<file path="src/rtl/phased_cache_pkg.sv">
// Shared types and defaults for the phased cache request/fill controller.
// Holds the controller state enum and the lowest-set-bit helper.
package phased_cache_pkg;

  localparam int WAYS_DEF    = 4;
  localparam int INDEX_W_DEF = 2;
  localparam int CNT_W_DEF   = 8;

  typedef enum logic [2:0] {
    IDLE,
    TAG,
    MREQ,
    FILL,
    DATA
  } state_e;

  function automatic logic [31:0] lowest_bit(input logic [31:0] v);
    return v & (~v + 32'd1);
  endfunction

endpackage

</file>
<file path="src/rtl/victim_select.sv">
// Victim way choice: first invalid way, else the per-set round-robin pointer.
// Pointers advance only on fills that were chosen by the pointer.
module victim_select
  import phased_cache_pkg::*;
#(
  parameter int WAYS    = WAYS_DEF,
  parameter int INDEX_W = INDEX_W_DEF
) (
  input  logic               clk,
  input  logic               reset,
  input  logic [INDEX_W-1:0] index,
  input  logic [WAYS-1:0]    way_valid,
  input  logic               fill,
  output logic [WAYS-1:0]    victim,
  output logic               from_ptr
);

  localparam int SETS = 2 ** INDEX_W;
  localparam int PW   = (WAYS > 1) ? $clog2(WAYS) : 1;

  logic [PW-1:0]   ptr_q [SETS];
  logic [PW-1:0]   ptr_d [SETS];
  logic [WAYS-1:0] inval;

  assign inval    = WAYS'(lowest_bit(32'(~way_valid)));
  assign from_ptr = &way_valid;
  assign victim   = from_ptr ? (WAYS'(1) << ptr_q[index]) : inval;

  always_comb begin
    ptr_d = ptr_q;
    if (fill) begin
      if (ptr_q[index] == PW'(WAYS - 1))
        ptr_d[index] = '0;
      else
        ptr_d[index] = ptr_q[index] + PW'(1);
    end
  end

  always_ff @(posedge clk or posedge reset) begin
    if (reset) begin
      for (int i = 0; i < SETS; i++) ptr_q[i] <= '0;
    end else begin
      ptr_q <= ptr_d;
    end
  end

endmodule

</file>
<file path="src/rtl/phased_cache_ctrl.sv">
// Phased cache request/fill controller: tag phase, then data phase or
// memory fetch plus fill into a victim way; all outputs are registered.
module phased_cache_ctrl
  import phased_cache_pkg::*;
#(
  parameter int WAYS    = WAYS_DEF,
  parameter int INDEX_W = INDEX_W_DEF,
  parameter int CNT_W   = CNT_W_DEF
) (
  input  logic                  clk,
  input  logic                  reset,
  input  logic                  req_valid,
  input  logic [INDEX_W-1:0]    req_index,
  output logic                  req_ready,
  output logic [INDEX_W-1:0]    index,
  output logic [2**INDEX_W-1:0] index_dec,
  input  logic [WAYS-1:0]       way_valid,
  input  logic [WAYS-1:0]       way_tag_match,
  output logic [WAYS-1:0]       load,
  output logic [WAYS-1:0]       data_rd_en,
  output logic                  mem_req,
  input  logic                  mem_ack,
  output logic                  resp_valid,
  output logic                  resp_hit,
  output logic [CNT_W-1:0]      hit_cnt,
  output logic [CNT_W-1:0]      miss_cnt
);

  localparam int SETS = 2 ** INDEX_W;

  state_e             state_q, state_d;
  logic [INDEX_W-1:0] index_q, index_d;
  logic [WAYS-1:0]    victim_q, victim_d;
  logic               vptr_q, vptr_d;
  logic [WAYS-1:0]    load_q, load_d;
  logic [WAYS-1:0]    rd_q, rd_d;
  logic               mem_req_q, mem_req_d;
  logic               resp_valid_q, resp_valid_d;
  logic               resp_hit_q, resp_hit_d;
  logic               req_ready_q, req_ready_d;
  logic [CNT_W-1:0]   hit_cnt_q, hit_cnt_d;
  logic [CNT_W-1:0]   miss_cnt_q, miss_cnt_d;

  logic [WAYS-1:0] hit_vec;
  logic [WAYS-1:0] hit_one;
  logic [WAYS-1:0] victim;
  logic            from_ptr;
  logic            fill;

  assign hit_vec = way_valid & way_tag_match;
  assign hit_one = WAYS'(lowest_bit(32'(hit_vec)));
  assign fill    = (state_q == FILL) && vptr_q;

  victim_select #(
    .WAYS    (WAYS),
    .INDEX_W (INDEX_W)
  ) u_victim (
    .clk       (clk),
    .reset     (reset),
    .index     (index_q),
    .way_valid (way_valid),
    .fill      (fill),
    .victim    (victim),
    .from_ptr  (from_ptr)
  );

  always_comb begin
    state_d      = state_q;
    index_d      = index_q;
    victim_d     = victim_q;
    vptr_d       = vptr_q;
    load_d       = '0;
    rd_d         = '0;
    mem_req_d    = 1'b0;
    resp_valid_d = 1'b0;
    resp_hit_d   = 1'b0;
    req_ready_d  = req_ready_q;
    hit_cnt_d    = hit_cnt_q;
    miss_cnt_d   = miss_cnt_q;
    unique case (state_q)
      IDLE: begin
        if (req_valid) begin
          index_d     = req_index;
          state_d     = TAG;
          req_ready_d = 1'b0;
        end
      end
      TAG: begin
        if (|hit_vec) begin
          state_d      = DATA;
          rd_d         = hit_one;
          resp_valid_d = 1'b1;
          resp_hit_d   = 1'b1;
          if (hit_cnt_q != {CNT_W{1'b1}})
            hit_cnt_d = hit_cnt_q + CNT_W'(1);
        end else begin
          state_d   = MREQ;
          victim_d  = victim;
          vptr_d    = from_ptr;
          mem_req_d = 1'b1;
          if (miss_cnt_q != {CNT_W{1'b1}})
            miss_cnt_d = miss_cnt_q + CNT_W'(1);
        end
      end
      MREQ: begin
        if (mem_ack) begin
          state_d = FILL;
          load_d  = victim_q;
        end else begin
          mem_req_d = 1'b1;
        end
      end
      FILL: begin
        state_d      = DATA;
        rd_d         = victim_q;
        resp_valid_d = 1'b1;
      end
      DATA: begin
        state_d     = IDLE;
        req_ready_d = 1'b1;
      end
      default: begin
        state_d     = IDLE;
        req_ready_d = 1'b1;
      end
    endcase
  end

  always_ff @(posedge clk or posedge reset) begin
    if (reset) begin
      state_q      <= IDLE;
      index_q      <= '0;
      victim_q     <= '0;
      vptr_q       <= 1'b0;
      load_q       <= '0;
      rd_q         <= '0;
      mem_req_q    <= 1'b0;
      resp_valid_q <= 1'b0;
      resp_hit_q   <= 1'b0;
      req_ready_q  <= 1'b1;
      hit_cnt_q    <= '0;
      miss_cnt_q   <= '0;
    end else begin
      state_q      <= state_d;
      index_q      <= index_d;
      victim_q     <= victim_d;
      vptr_q       <= vptr_d;
      load_q       <= load_d;
      rd_q         <= rd_d;
      mem_req_q    <= mem_req_d;
      resp_valid_q <= resp_valid_d;
      resp_hit_q   <= resp_hit_d;
      req_ready_q  <= req_ready_d;
      hit_cnt_q    <= hit_cnt_d;
      miss_cnt_q   <= miss_cnt_d;
    end
  end

  assign req_ready  = req_ready_q;
  assign index      = index_q;
  assign index_dec  = SETS'(1) << index_q;
  assign load       = load_q;
  assign data_rd_en = rd_q;
  assign mem_req    = mem_req_q;
  assign resp_valid = resp_valid_q;
  assign resp_hit   = resp_hit_q;
  assign hit_cnt    = hit_cnt_q;
  assign miss_cnt   = miss_cnt_q;

endmodule

</file>
<file path="config.mk">
export PLATFORM = asap7
export DESIGN_NAME = phased_cache_ctrl
export DESIGN_NICKNAME = d
export VERILOG_FILES = /design/src/rtl/phased_cache_pkg.sv /design/src/rtl/victim_select.sv /design/src/rtl/phased_cache_ctrl.sv
export SDC_FILE = /design/constraint.sdc
export NUM_CORES = 1
export LEC_CHECK = 0
export ABC_AREA = 1
export BUFFER_PORTS_ARGS = -buffer_cell BUFx2_ASAP7_75t_R
export CAP_MARGIN = 30
export CORE_ASPECT_RATIO = 0.6
export CORE_MARGIN = 1.5
export CORE_UTILIZATION = 30
export CORNER = BC
export CTS_BUF_LIST = BUFx4_ASAP7_75t_R BUFx8_ASAP7_75t_R BUFx16f_ASAP7_75t_R
export DETAILED_ROUTE_END_ITERATION = 12
export GPL_TIMING_DRIVEN = 0
export PLACE_DENSITY = 0.58
export SYNTH_ARGS = -nofsm -noshare
export SYNTH_HDL_FRONTEND = slang
export SYNTH_HIERARCHICAL = 1
export SYNTH_MINIMUM_KEEP_SIZE = 0
export SYNTH_SLANG_ARGS = --single-unit
export TNS_END_PERCENT = 30
</file>
<file path="constraint.sdc">
# times in ps, capacitances in fF
create_clock -name clk -period 350 [get_ports clk]
set_input_delay 17.5 -clock clk [delete_from_list [all_inputs] [get_ports clk]]
set_output_delay 17.5 -clock clk [all_outputs]
set_load 10 [all_outputs]
</file>
## Word level (Yosys, flattened, before mapping)

Index checks and enable logic that the tools add are counted.

- Add/sub/neg operators: 5
- $mul: 0
- Div/mod/pow operators: 0
- Magnitude comparators: 2
- Eq/ne operators: 8
- Shift operators: 2
- Muxes and demuxes: 24
- Bitwise operators: 11
- Reductions and logical operators: 12

Operators by type and width:

| operator | number |
|---|---|
| 8-bit by 1-bit adder with 8-bit output, second input constant | 2 |
| 4-bit two-way mux | 4 |
| 8-bit inequality test, second input constant | 2 |
| 4-bit bitwise AND | 3 |
| 4-bit NOT | 3 |
| 3-bit one-hot mux with 4 select lines | 1 |
| 3-bit two-way mux | 3 |
| 4-bit by 1-bit adder with 4-bit output, second input constant | 2 |
| 8-bit bitwise AND | 1 |
| 8-bit bitwise mux | 1 |
| 8-bit two-way mux | 1 |
| 8-bit NOT | 1 |
| 4-bit one-hot mux with 2 select lines | 1 |
| 2-bit AND reduction | 4 |
| 1-bit by 2-bit left shift with 4-bit output, first input constant | 2 |
| 3-bit by 2-bit == test with 1-bit output, second input constant | 2 |
| 2-bit two-way mux | 3 |
| 1-bit one-hot mux with 2 select lines | 3 |
| 3-bit AND reduction | 2 |
| 1-bit two-way mux | 5 |
| 2-bit binary-select mux with 2-bit select | 1 |
| 2-bit demux with 2-bit select | 1 |
| 2-bit inequality test, second input constant | 2 |
| 4-bit AND reduction | 1 |
| other kinds (11) | 13 |

- Register bits after elaboration: 46
- Bits in latches: 0
- RAM bits: 0
- ROM bits: 0
- Output and inout port bits: 34
- Memories: 0

## Longest topological paths before layout

Gate-level depths: netlist (run 1).

- Depth after elaboration: 8
- Gate-level depth with buffers: 11

## Hierarchy

The synthesis (run 1) kept the hierarchy.

By module, submodules not included:

| module | instances | cells an instance | area an instance (µm²) |
|---|---|---|---|
| phased_cache_ctrl | 1 | 219 | 32.076 |
| victim_select | 1 | 73 | 9.404 |

## Least setup slack after synthesis (run 1)

No wires, ideal clock.

- Path type: reg2reg
- Start point: register index_q[0], in the netlist index[0]
- End point: register victim_q[3]
- Library setup time: 15.3 ps
- Data arrival time: 214.5 ps
- Data required time: 334.7 ps
- Slack: 120.2 ps
- Stages on the path, launching flop included: 12
- Path buffers: 1
- Cells stage by stage: DFFASRHQNx1 INVx1 BUFx12f INVx8 NOR2x1 OAI21x1 NAND2x2 NAND2x1 NAND2x1 AND2x2 NAND2x2 OAI21x1

- Cells in the longest elaborated chain, start to end: 6

RTL lines:

| what | line | RTL |
|---|---|---|
| start: declaration | phased_cache_ctrl.sv:32 | `logic [INDEX_W-1:0] index_q, index_d;` |
| start signal: assignment | phased_cache_ctrl.sv:145 | `index_q <= index_d;` |
| 2-bit NOT with 3-bit output (not written as such) | victim_select.sv:27 | `assign victim = from_ptr ? (WAYS'(1) << ptr_q[index]) : inval;` |
| 2-bit binary-select mux with 2-bit select | victim_select.sv:27 |  |
| 2-bit two-way mux (not written as such) (2 in a row) | victim_select.sv:27 |  |
| 1-bit by 2-bit left shift with 4-bit output | victim_select.sv:27 |  |
| 4-bit two-way mux | victim_select.sv:27 |  |
| named net victim[3] | phased_cache_ctrl.sv:46 | `logic [WAYS-1:0] victim;` |
| end signal: assignment | phased_cache_ctrl.sv:146 | `victim_q <= victim_d;` |
| end: declaration | phased_cache_ctrl.sv:33 | `logic [WAYS-1:0] victim_q, victim_d;` |

The timed path passes the listed nets, and every way through them passes these cells. The select of a mux whose other input is x is not followed.
A chain may end at the register's enable or synchronous reset.

## Worst setup path in the final report (run 1)

Same ends and word-level chain as after synthesis.

==> results of run 1 <==
==> worst paths after layout <==
check / startpoint / end / depth (start not counted)
worst max register to register: index[0]$_DFFE_PP0P_ / victim_q[3]$_DFFE_PP0P_ / 11
max in group asynchronous: reset / miss_cnt[7]$_DFFE_PP0P_ / 4
worst min-delay path: way_valid[0] / data_rd_en[1]$_DFF_PP0_ / 3
worst min register to register: victim_q[2]$_DFFE_PP0P_ / victim_q[2]$_DFFE_PP0P_ / 1
worst max-delay path: index[0]$_DFFE_PP0P_ / victim_q[3]$_DFFE_PP0P_ / 11
min in group asynchronous: reset / u_victim/ptr_q[7]$_DFFE_PP0P_ / 4
==> area by class of cell <==
class                           count  share of cell area (%)
Multi-Input combinational cell    178                   40.00
Sequential cell                    46                   34.47
Timing Repair Buffer               59                   8.876
Inverter                           62                   5.879
Tie cell                           46                   3.977
Tap cell                           66                   3.804
Buffer                              4                   1.470
Clock buffer                        6                   1.210
Clock inverter                      2                  0.3170
==> synth_stat cells, types with 2 or more instances <==
master,n
DFFASRHQNx1,46
NOR2x1,41
NOR3x1,2
AOI22x1,2
AND2x2,11
NOR2x2,5
AO21x1,5
XOR2x2,8
INVx1,53
OA21x2,3
AND3x1,10
AO32x1,3
AOI21x1,11
OAI21x1,24
INVx2,6
NAND3x1,11
BUFx12f,2
NAND2x2,9
NAND2x1,21
TIEHIx1,2
==> cell usage in the layout (no fill, tap or decap), types with 3 or more instances in the layout <==
cell type     n
BUFx2        59
INVx1        53
DFFASRHQNx1  46
TIEHIx1      46
NOR2x1       41
OAI21x1      24
NAND2x1      21
AND2x2       11
NAND3x1      11
AOI21x1      11
AND3x1       10
NAND2x2       9
XOR2x2        8
INVx2         6
BUFx4         6
AO21x1        5
NOR2x2        5
BUFx12f       3
OA21x2        3
AO32x1        3
==> report_power, final <==
| part | switching, W | total (W) | internal, W | leakage (nW) |
|---|---|---|---|---|
| Combinational | 0.000469 | 0.000705 | 0.000237 | 19.6 |
| Sequential | 0.0000735 | 0.000339 | 0.000266 | 5.08 |
| Clock | 0.0000684 | 0.000113 | 0.0000445 | 0.571 |
| Total | 0.000611 | 0.00116 | 0.000547 | 25.3 |
==> through the flow <==
step / power, W / instances / worst slack, ps
2_1_floorplan: 0.0009459 / 336 / 120.2
3_3_place_gp: 0.001047 / 449 / 140.0
3_5_place_dp: 0.001052 / 450 / 140.1
4_1_cts: 0.001167 / 469 / 134.5
5_1_grt: 0.001202 / 469 / 125.2
6_report: 0.001157 / 469 / 135.7
==> flip-flops by register name (all words and copies together), names as in the netlist <==
register        cells
hit_cnt             8
miss_cnt            8
u_victim/ptr_q      8
data_rd_en          4
load                4
victim_q            4
state_q             3
index               2
mem_req             1
req_ready           1
resp_hit            1
resp_valid          1
vptr_q              1
==> logic make-up (layout without fill, tap and decap cells) <==
| group | count (synthesis) | count (layout) | synth area share, % |
|---|---|---|---|
| simple gates | 115 | 115 | 29.63 |
| buf+inv | 66 | 133 | 8.963 |
| compound gates | 52 | 52 | 14.83 |
| flops | 46 | 46 | 42.04 |
| xor+xnor | 11 | 11 | 4.323 |
| other cells | 2 | 46 | 0.2109 |
==> worst reg2reg max path, stage delays in order, from the launching register on <==
cell and delay [ps]:
DFFASRHQNx1 57, INVx1 26, BUFx12f 21, INVx8 7, NOR2x1 9, OAI21x1 11
NAND2x2 20, NAND2x1 11, NAND2x1 8, AND2x2 17, NAND2x2 7, OAI21x1 6
==> repair_timing <==
item | CTS | global route
endpoints found under the hold margin | 17 | 0
resized for setup | 0 | 0
hold buffers | 11 | 0
==> metal layers <==
| layer | GRT usage (%) | routed length, um | share of wire (%) | vias up |
|---|---|---|---|---|
| M1 | - | - | - | 1070 |
| M2 | 10.92 | 347 | 44 | 1548 |
| M3 | 8.270 | 357 | 45 | 111 |
| M4 | 1.685 | 62 | 7.8 | 33 |
| M5 | 1.542 | 29 | 3.6 | 0 |
| M6 | 0 | 0 | 0 | 0 |
| M7 | 0 | 0 | 0 | - |
==> results.sh, run 1 <==
export IMPL_status="finished clean"
export IMPL_layout_min_cycle_time_ps=214.3
export IMPL_synth_area_um2=41.48
export IMPL_routedWlPerCell_um=1.699
export IMPL_num_antenna_cells=0
export IMPL_rrSetupSlack_ps=136
export IMPL_max_stage_delay_ps=57
export IMPL_fillCellCount=672
export IMPL_initial_core_util_pct=30.79
export IMPL_max_cap_viol_count=0
export IMPL_grt_pass1_vias=2616
export IMPL_htreeDepth=2
export IMPL_vias=2762
export IMPL_max_slew_margin_pct=59.95
export IMPL_hold_viol_final=0
export IMPL_core_region_area_um2=134.7
export IMPL_maxSlewViolCount=0
export IMPL_netlist_instances=292
export IMPL_p_leak_nw=25.28
export IMPL_drive_above_1_share_pct=30.52
export IMPL_place_area_um2=49.02
export IMPL_report_final_setup_viol=0
export IMPL_io_buffers=47
export IMPL_area_delta_synth_final_pct=21.97
export IMPL_crit_arrival_ps=244
export IMPL_skew_ps=3.096
export IMPL_synth_top_area_cell="DFFASRHQNx1"
export IMPL_fin_util_pct=37.55
export IMPL_avgViaCountPerCell=5.889
export IMPL_die_h_um=12.11
export IMPL_cp_max_fo=9
export IMPL_grt_start_max_net_pins=21
export IMPL_critPathBufInv=3
export IMPL_avgSynthCellArea_um2=0.1421
export IMPL_required_ps=380
export IMPL_critPathTopFamily="simple AND/OR/NAND/NOR gates"
export IMPL_ant_nets=0
export IMPL_synth_cell_types=37
export IMPL_synth_area_top_cells="DFFASRHQNx1 (42%), NOR2x1 (8.6%), OAI21x1 (6.7%), INVx1 (5.6%), NAND2x1 (4.4%)"
export IMPL_worstSetupStartpointType="flop"
export IMPL_yosysWarnings=33
export IMPL_die_area_um2=220.1
export IMPL_grt_pass1_wl_mm=1.303
export IMPL_fp_dieW_um=18.18
export IMPL_root_buffer="BUFx4"
export IMPL_dp_hpwl_um=636.7
export IMPL_rows=33
export IMPL_drcViolationCount=0
export IMPL_yosys_most_used_dff="DFFASRHQNx1"
export IMPL_cts_tree="done"
export IMPL_rsz0062_at_grt="false"
export IMPL_multi_input_area_um2=20.24
export IMPL_insertion_delay_ps=44
export IMPL_crit_chain="INVx1 > BUFx12f > INVx8 > NOR2x1 > OAI21x1 > NAND2x2 > NAND2x1 > NAND2x1 > AND2x2 > NAND2x2 > OAI21x1"
export IMPL_fin_tns_setup_ps=0
export IMPL_pin_count=48
export IMPL_async_flop_share_pct=100.0
export IMPL_globalRouteOverflowTotal=0
export IMPL_post_cts_setup_buffers=0
export IMPL_yosys_area_top_type_share_pct=42.04
export IMPL_critPathCaptureType="flop"
export IMPL_finalCritPeriodShare_pct=61.23
export IMPL_tightest_slew_ps=128.2
export IMPL_dr_pass1_iters=4
export IMPL_pwr_density_cell_nw_per_um2=22880
export IMPL_ys_ff_latch=46
export IMPL_cts_sinks=46
export IMPL_seq_area_um2=17.44
export IMPL_numCtsBuffers=5
export IMPL_wirelength_um=797
export IMPL_clkTransAtPathRegs_ps=20
export IMPL_track_usage_pct=4.564
export IMPL_min_path_type="in2reg"
export IMPL_ys_seq_area_share_pct=42.04
export IMPL_hold_worst_slack_ps=4.066
export IMPL_nets=416
export IMPL_clock_fmax_mhz=4666
export IMPL_fin_area_um2=50.59
export IMPL_cts_buffer_depth=2
export IMPL_crit_slowest_cell="DFFASRHQNx1"
export IMPL_place_congestion=0.5377
export IMPL_first_iter_violations=25
export IMPL_ir_drop_mv=5.226
export IMPL_path_class="reg2reg"
No activity file was read; power rests on OpenSTA's default activity.
==> inputs of run 2 (changes only) <==
--- a/config.mk
+++ b/config.mk
@@ -15,7 +15,7 @@
 export CTS_BUF_LIST = BUFx4_ASAP7_75t_R BUFx8_ASAP7_75t_R BUFx16f_ASAP7_75t_R
 export DETAILED_ROUTE_END_ITERATION = 12
 export GPL_TIMING_DRIVEN = 0
-export PLACE_DENSITY = 0.58
+export PLACE_DENSITY = 0.6
 export SYNTH_ARGS = -nofsm -noshare
 export SYNTH_HDL_FRONTEND = slang
 export SYNTH_HIERARCHICAL = 1
==> constraint.sdc (replaced) <==
# times in ps, capacitances in fF
create_clock -name clk -period 180 [get_ports clk]
set_input_delay 9 -clock clk [delete_from_list [all_inputs] [get_ports clk]]
set_output_delay 9 -clock clk [all_outputs]
set_load 10 [all_outputs]
==> run 2 against run 1 <==
- core utilization is 1.4 points higher
- critical endpoint unchanged
- non-clock buffer count grew 19
- largest cell class unchanged
- clock power increased by 93%
- the flow now finishes with violations (negative setup slack)
- die area unchanged
- cell count increased by 4.1%
==> results.sh, run 2 (same netlist as run 1, synthesis figures left out) <==
export IMPL_dr_pass1_iters=3
export IMPL_core_region_area_um2=134.7
export IMPL_drive_above_1_share_pct=35.31
export IMPL_first_iter_violations=34
export IMPL_die_h_um=12.11
export IMPL_fin_cells=488
export IMPL_tightest_slew_ps=130.2
export IMPL_fp_dieW_um=18.18
export IMPL_max_stage_delay_ps=53
export IMPL_fin_area_um2=52.53
export IMPL_insertion_delay_ps=45
export IMPL_grt_start_max_net_pins=22
export IMPL_final_cell_mix="BUFx2 (67), INVx1 (49), DFFASRHQNx1 (46), TIEHIx1 (46), NOR2x1 (39)"
export IMPL_crit_arrival_ps=219
export IMPL_maxSlewViolCount=0
export IMPL_pwr_density_cell_nw_per_um2=44650
export IMPL_cts_buffer_depth=2
export IMPL_grt_pass1_wl_mm=1.326
export IMPL_die_area_um2=220.1
export IMPL_place_area_um2=49.15
export IMPL_p_leak_nw=26.95
export IMPL_grt_pass1_vias=2640
export IMPL_hold_viol_final=0
export IMPL_root_buffer="BUFx4"
export IMPL_initial_core_util_pct=30.79
export IMPL_max_cap_viol_count=0
export IMPL_clkTransAtPathRegs_ps=21
export IMPL_critPathBufInv=3
export IMPL_timing_final_ws_setup_ps=-8.763
export IMPL_ant_nets=0
export IMPL_rsz0062_at_grt="true"
export IMPL_vias=2782
export IMPL_seq_area_um2=17.44
export IMPL_avgViaCountPerCell=5.701
export IMPL_critPathCaptureType="flop"
export IMPL_critical_path_startpoint="index[0]$_DFFE_PP0P_"
export IMPL_report_final_setup_viol=8
export IMPL_area_delta_synth_final_pct=26.64
export IMPL_cts_sinks=46
export IMPL_num_antenna_cells=0
export IMPL_pin_count=48
export IMPL_cp_max_fo=6
export IMPL_status="finished, violations left"
export IMPL_htreeDepth=2
export IMPL_multi_input_area_um2=20.53
export IMPL_dp_hpwl_um=648.5
export IMPL_path_class="reg2reg"
export IMPL_nets=435
export IMPL_dp_cells=450
export IMPL_r2r_start="index[0]$_DFFE_PP0P_"
export IMPL_layout_min_cycle_time_ps=188.8
export IMPL_fillCellCount=693
export IMPL_rows=33
export IMPL_hold_worst_slack_ps=1.175
export IMPL_worstSetupStartpointType="flop"
export IMPL_crit_chain="INVx3 > BUFx12f > INVx8 > NOR2x2 > OAI21x1 > NAND2x2 > NAND2x1 > NAND2x1 > AND2x2 > NAND2x2 > OAI21x1"
export IMPL_numCtsBuffers=5
export IMPL_io_buffers=47
export IMPL_place_congestion=0.5478
export IMPL_critPathTopFamily="simple AND/OR/NAND/NOR gates"
export IMPL_max_slew_margin_pct=59.32
export IMPL_globalRouteOverflowTotal=0
export IMPL_violations="negative setup slack"
export IMPL_skew_ps=4.081
export IMPL_required_ps=210
export IMPL_crit_slowest_cell="DFFASRHQNx1"
export IMPL_min_path_type="in2async"
export IMPL_cts_tree="done"
export IMPL_ir_drop_mv=9.723
export IMPL_routedWlPerCell_um=1.693
export IMPL_finalCritPeriodShare_pct=104.9
export IMPL_fin_util_pct=38.99
export IMPL_track_usage_pct=4.720
export IMPL_wirelength_um=826
export IMPL_clock_fmax_mhz=5298
export IMPL_drcViolationCount=0
export IMPL_layout_commonest_cell="BUFx2"
==> run 2: cell types whose count changed in the layout (fill, tap and decap cells not counted), sizes merged <==
cell,change
BUF,+18
INV,+1
==> run 2: through the flow <==
stage	total power [W]	setup TNS, ps	worst slack, ps
2_1_floorplan	0.001849	-135.2	-22.87
5_1_grt	0.002438	-92.91	-15.86
6_report	0.002346	-26.35	-8.763
3_5_place_dp	0.002056	-243.5	-34.57
4_1_cts	0.002350	-15.27	-5.974
3_3_place_gp	0.002042	-236.0	-34.19
==> run 2: worst reg2reg max path: cells and delay by family (launching register included) <==
kind | cells | stage delay, ps
DFF | 1 | 53
buffers and inverters | 3 | 40
and+or+nand+nor | 6 | 68
AOI/OAI and AO/OA | 2 | 15
==> run 2: metal layers <==
metal / vias to the layer above / wire length [um] / track usage, %
M1: 1108 / - / -
M2: 1556 / 394 / 12.43
M3: 88 / 350 / 7.847
M4: 30 / 54 / 1.685
M5: 0 / 26 / 1.322
M6: 0 / 0 / 0
M7: - / 0 / 0
==> run 2: layout make-up <==
cell class / instances / share of cell area (%)
inverter: 62 / 5.884
tie: 46 / 3.830
sequential: 46 / 33.19
tap: 66 / 3.664
clock inverter: 3 / 0.4718
clock buffer: 5 / 0.9714
timing repair buffer: 78 / 11.49
multi-input combinational: 178 / 39.08
buffer: 4 / 1.415
==> run 2: worst paths after layout <==
kind | to | slack (ps) | cells after the start
hold / removal | u_victim/ptr_q[0]$_DFFE_PP0P_ | 1 | 5
setup reg to reg | victim_q[3]$_DFFE_PP0P_ | -9 | 11
hold reg to reg | victim_q[2]$_DFFE_PP0P_ | 38 | 1
setup / recovery | victim_q[3]$_DFFE_PP0P_ | -9 | 11
min in group clk | victim_q[1]$_DFFE_PP0P_ | 2 | 5
max in group asynchronous | req_ready$_DFFE_PP1P_ | 97 | 4
==> run 2: timing repair <==
action / in CTS / in global routing
endpoints found under the setup margin: 16 / 21
resized for setup: 4 / 5
pin swaps: 11 / 6
endpoints found under the hold margin: 39 / 0
setup buffers: 8 / 2
hold buffers: 20 / 0
==> run 2: where the power goes <==
part | total (W) | switching, W | internal (W)
combinational | 0.00148 | 0.000958 | 0.000523
sequential | 0.000646 | 0.000130 | 0.000517
clock | 0.000218 | 0.000140 | 0.0000779
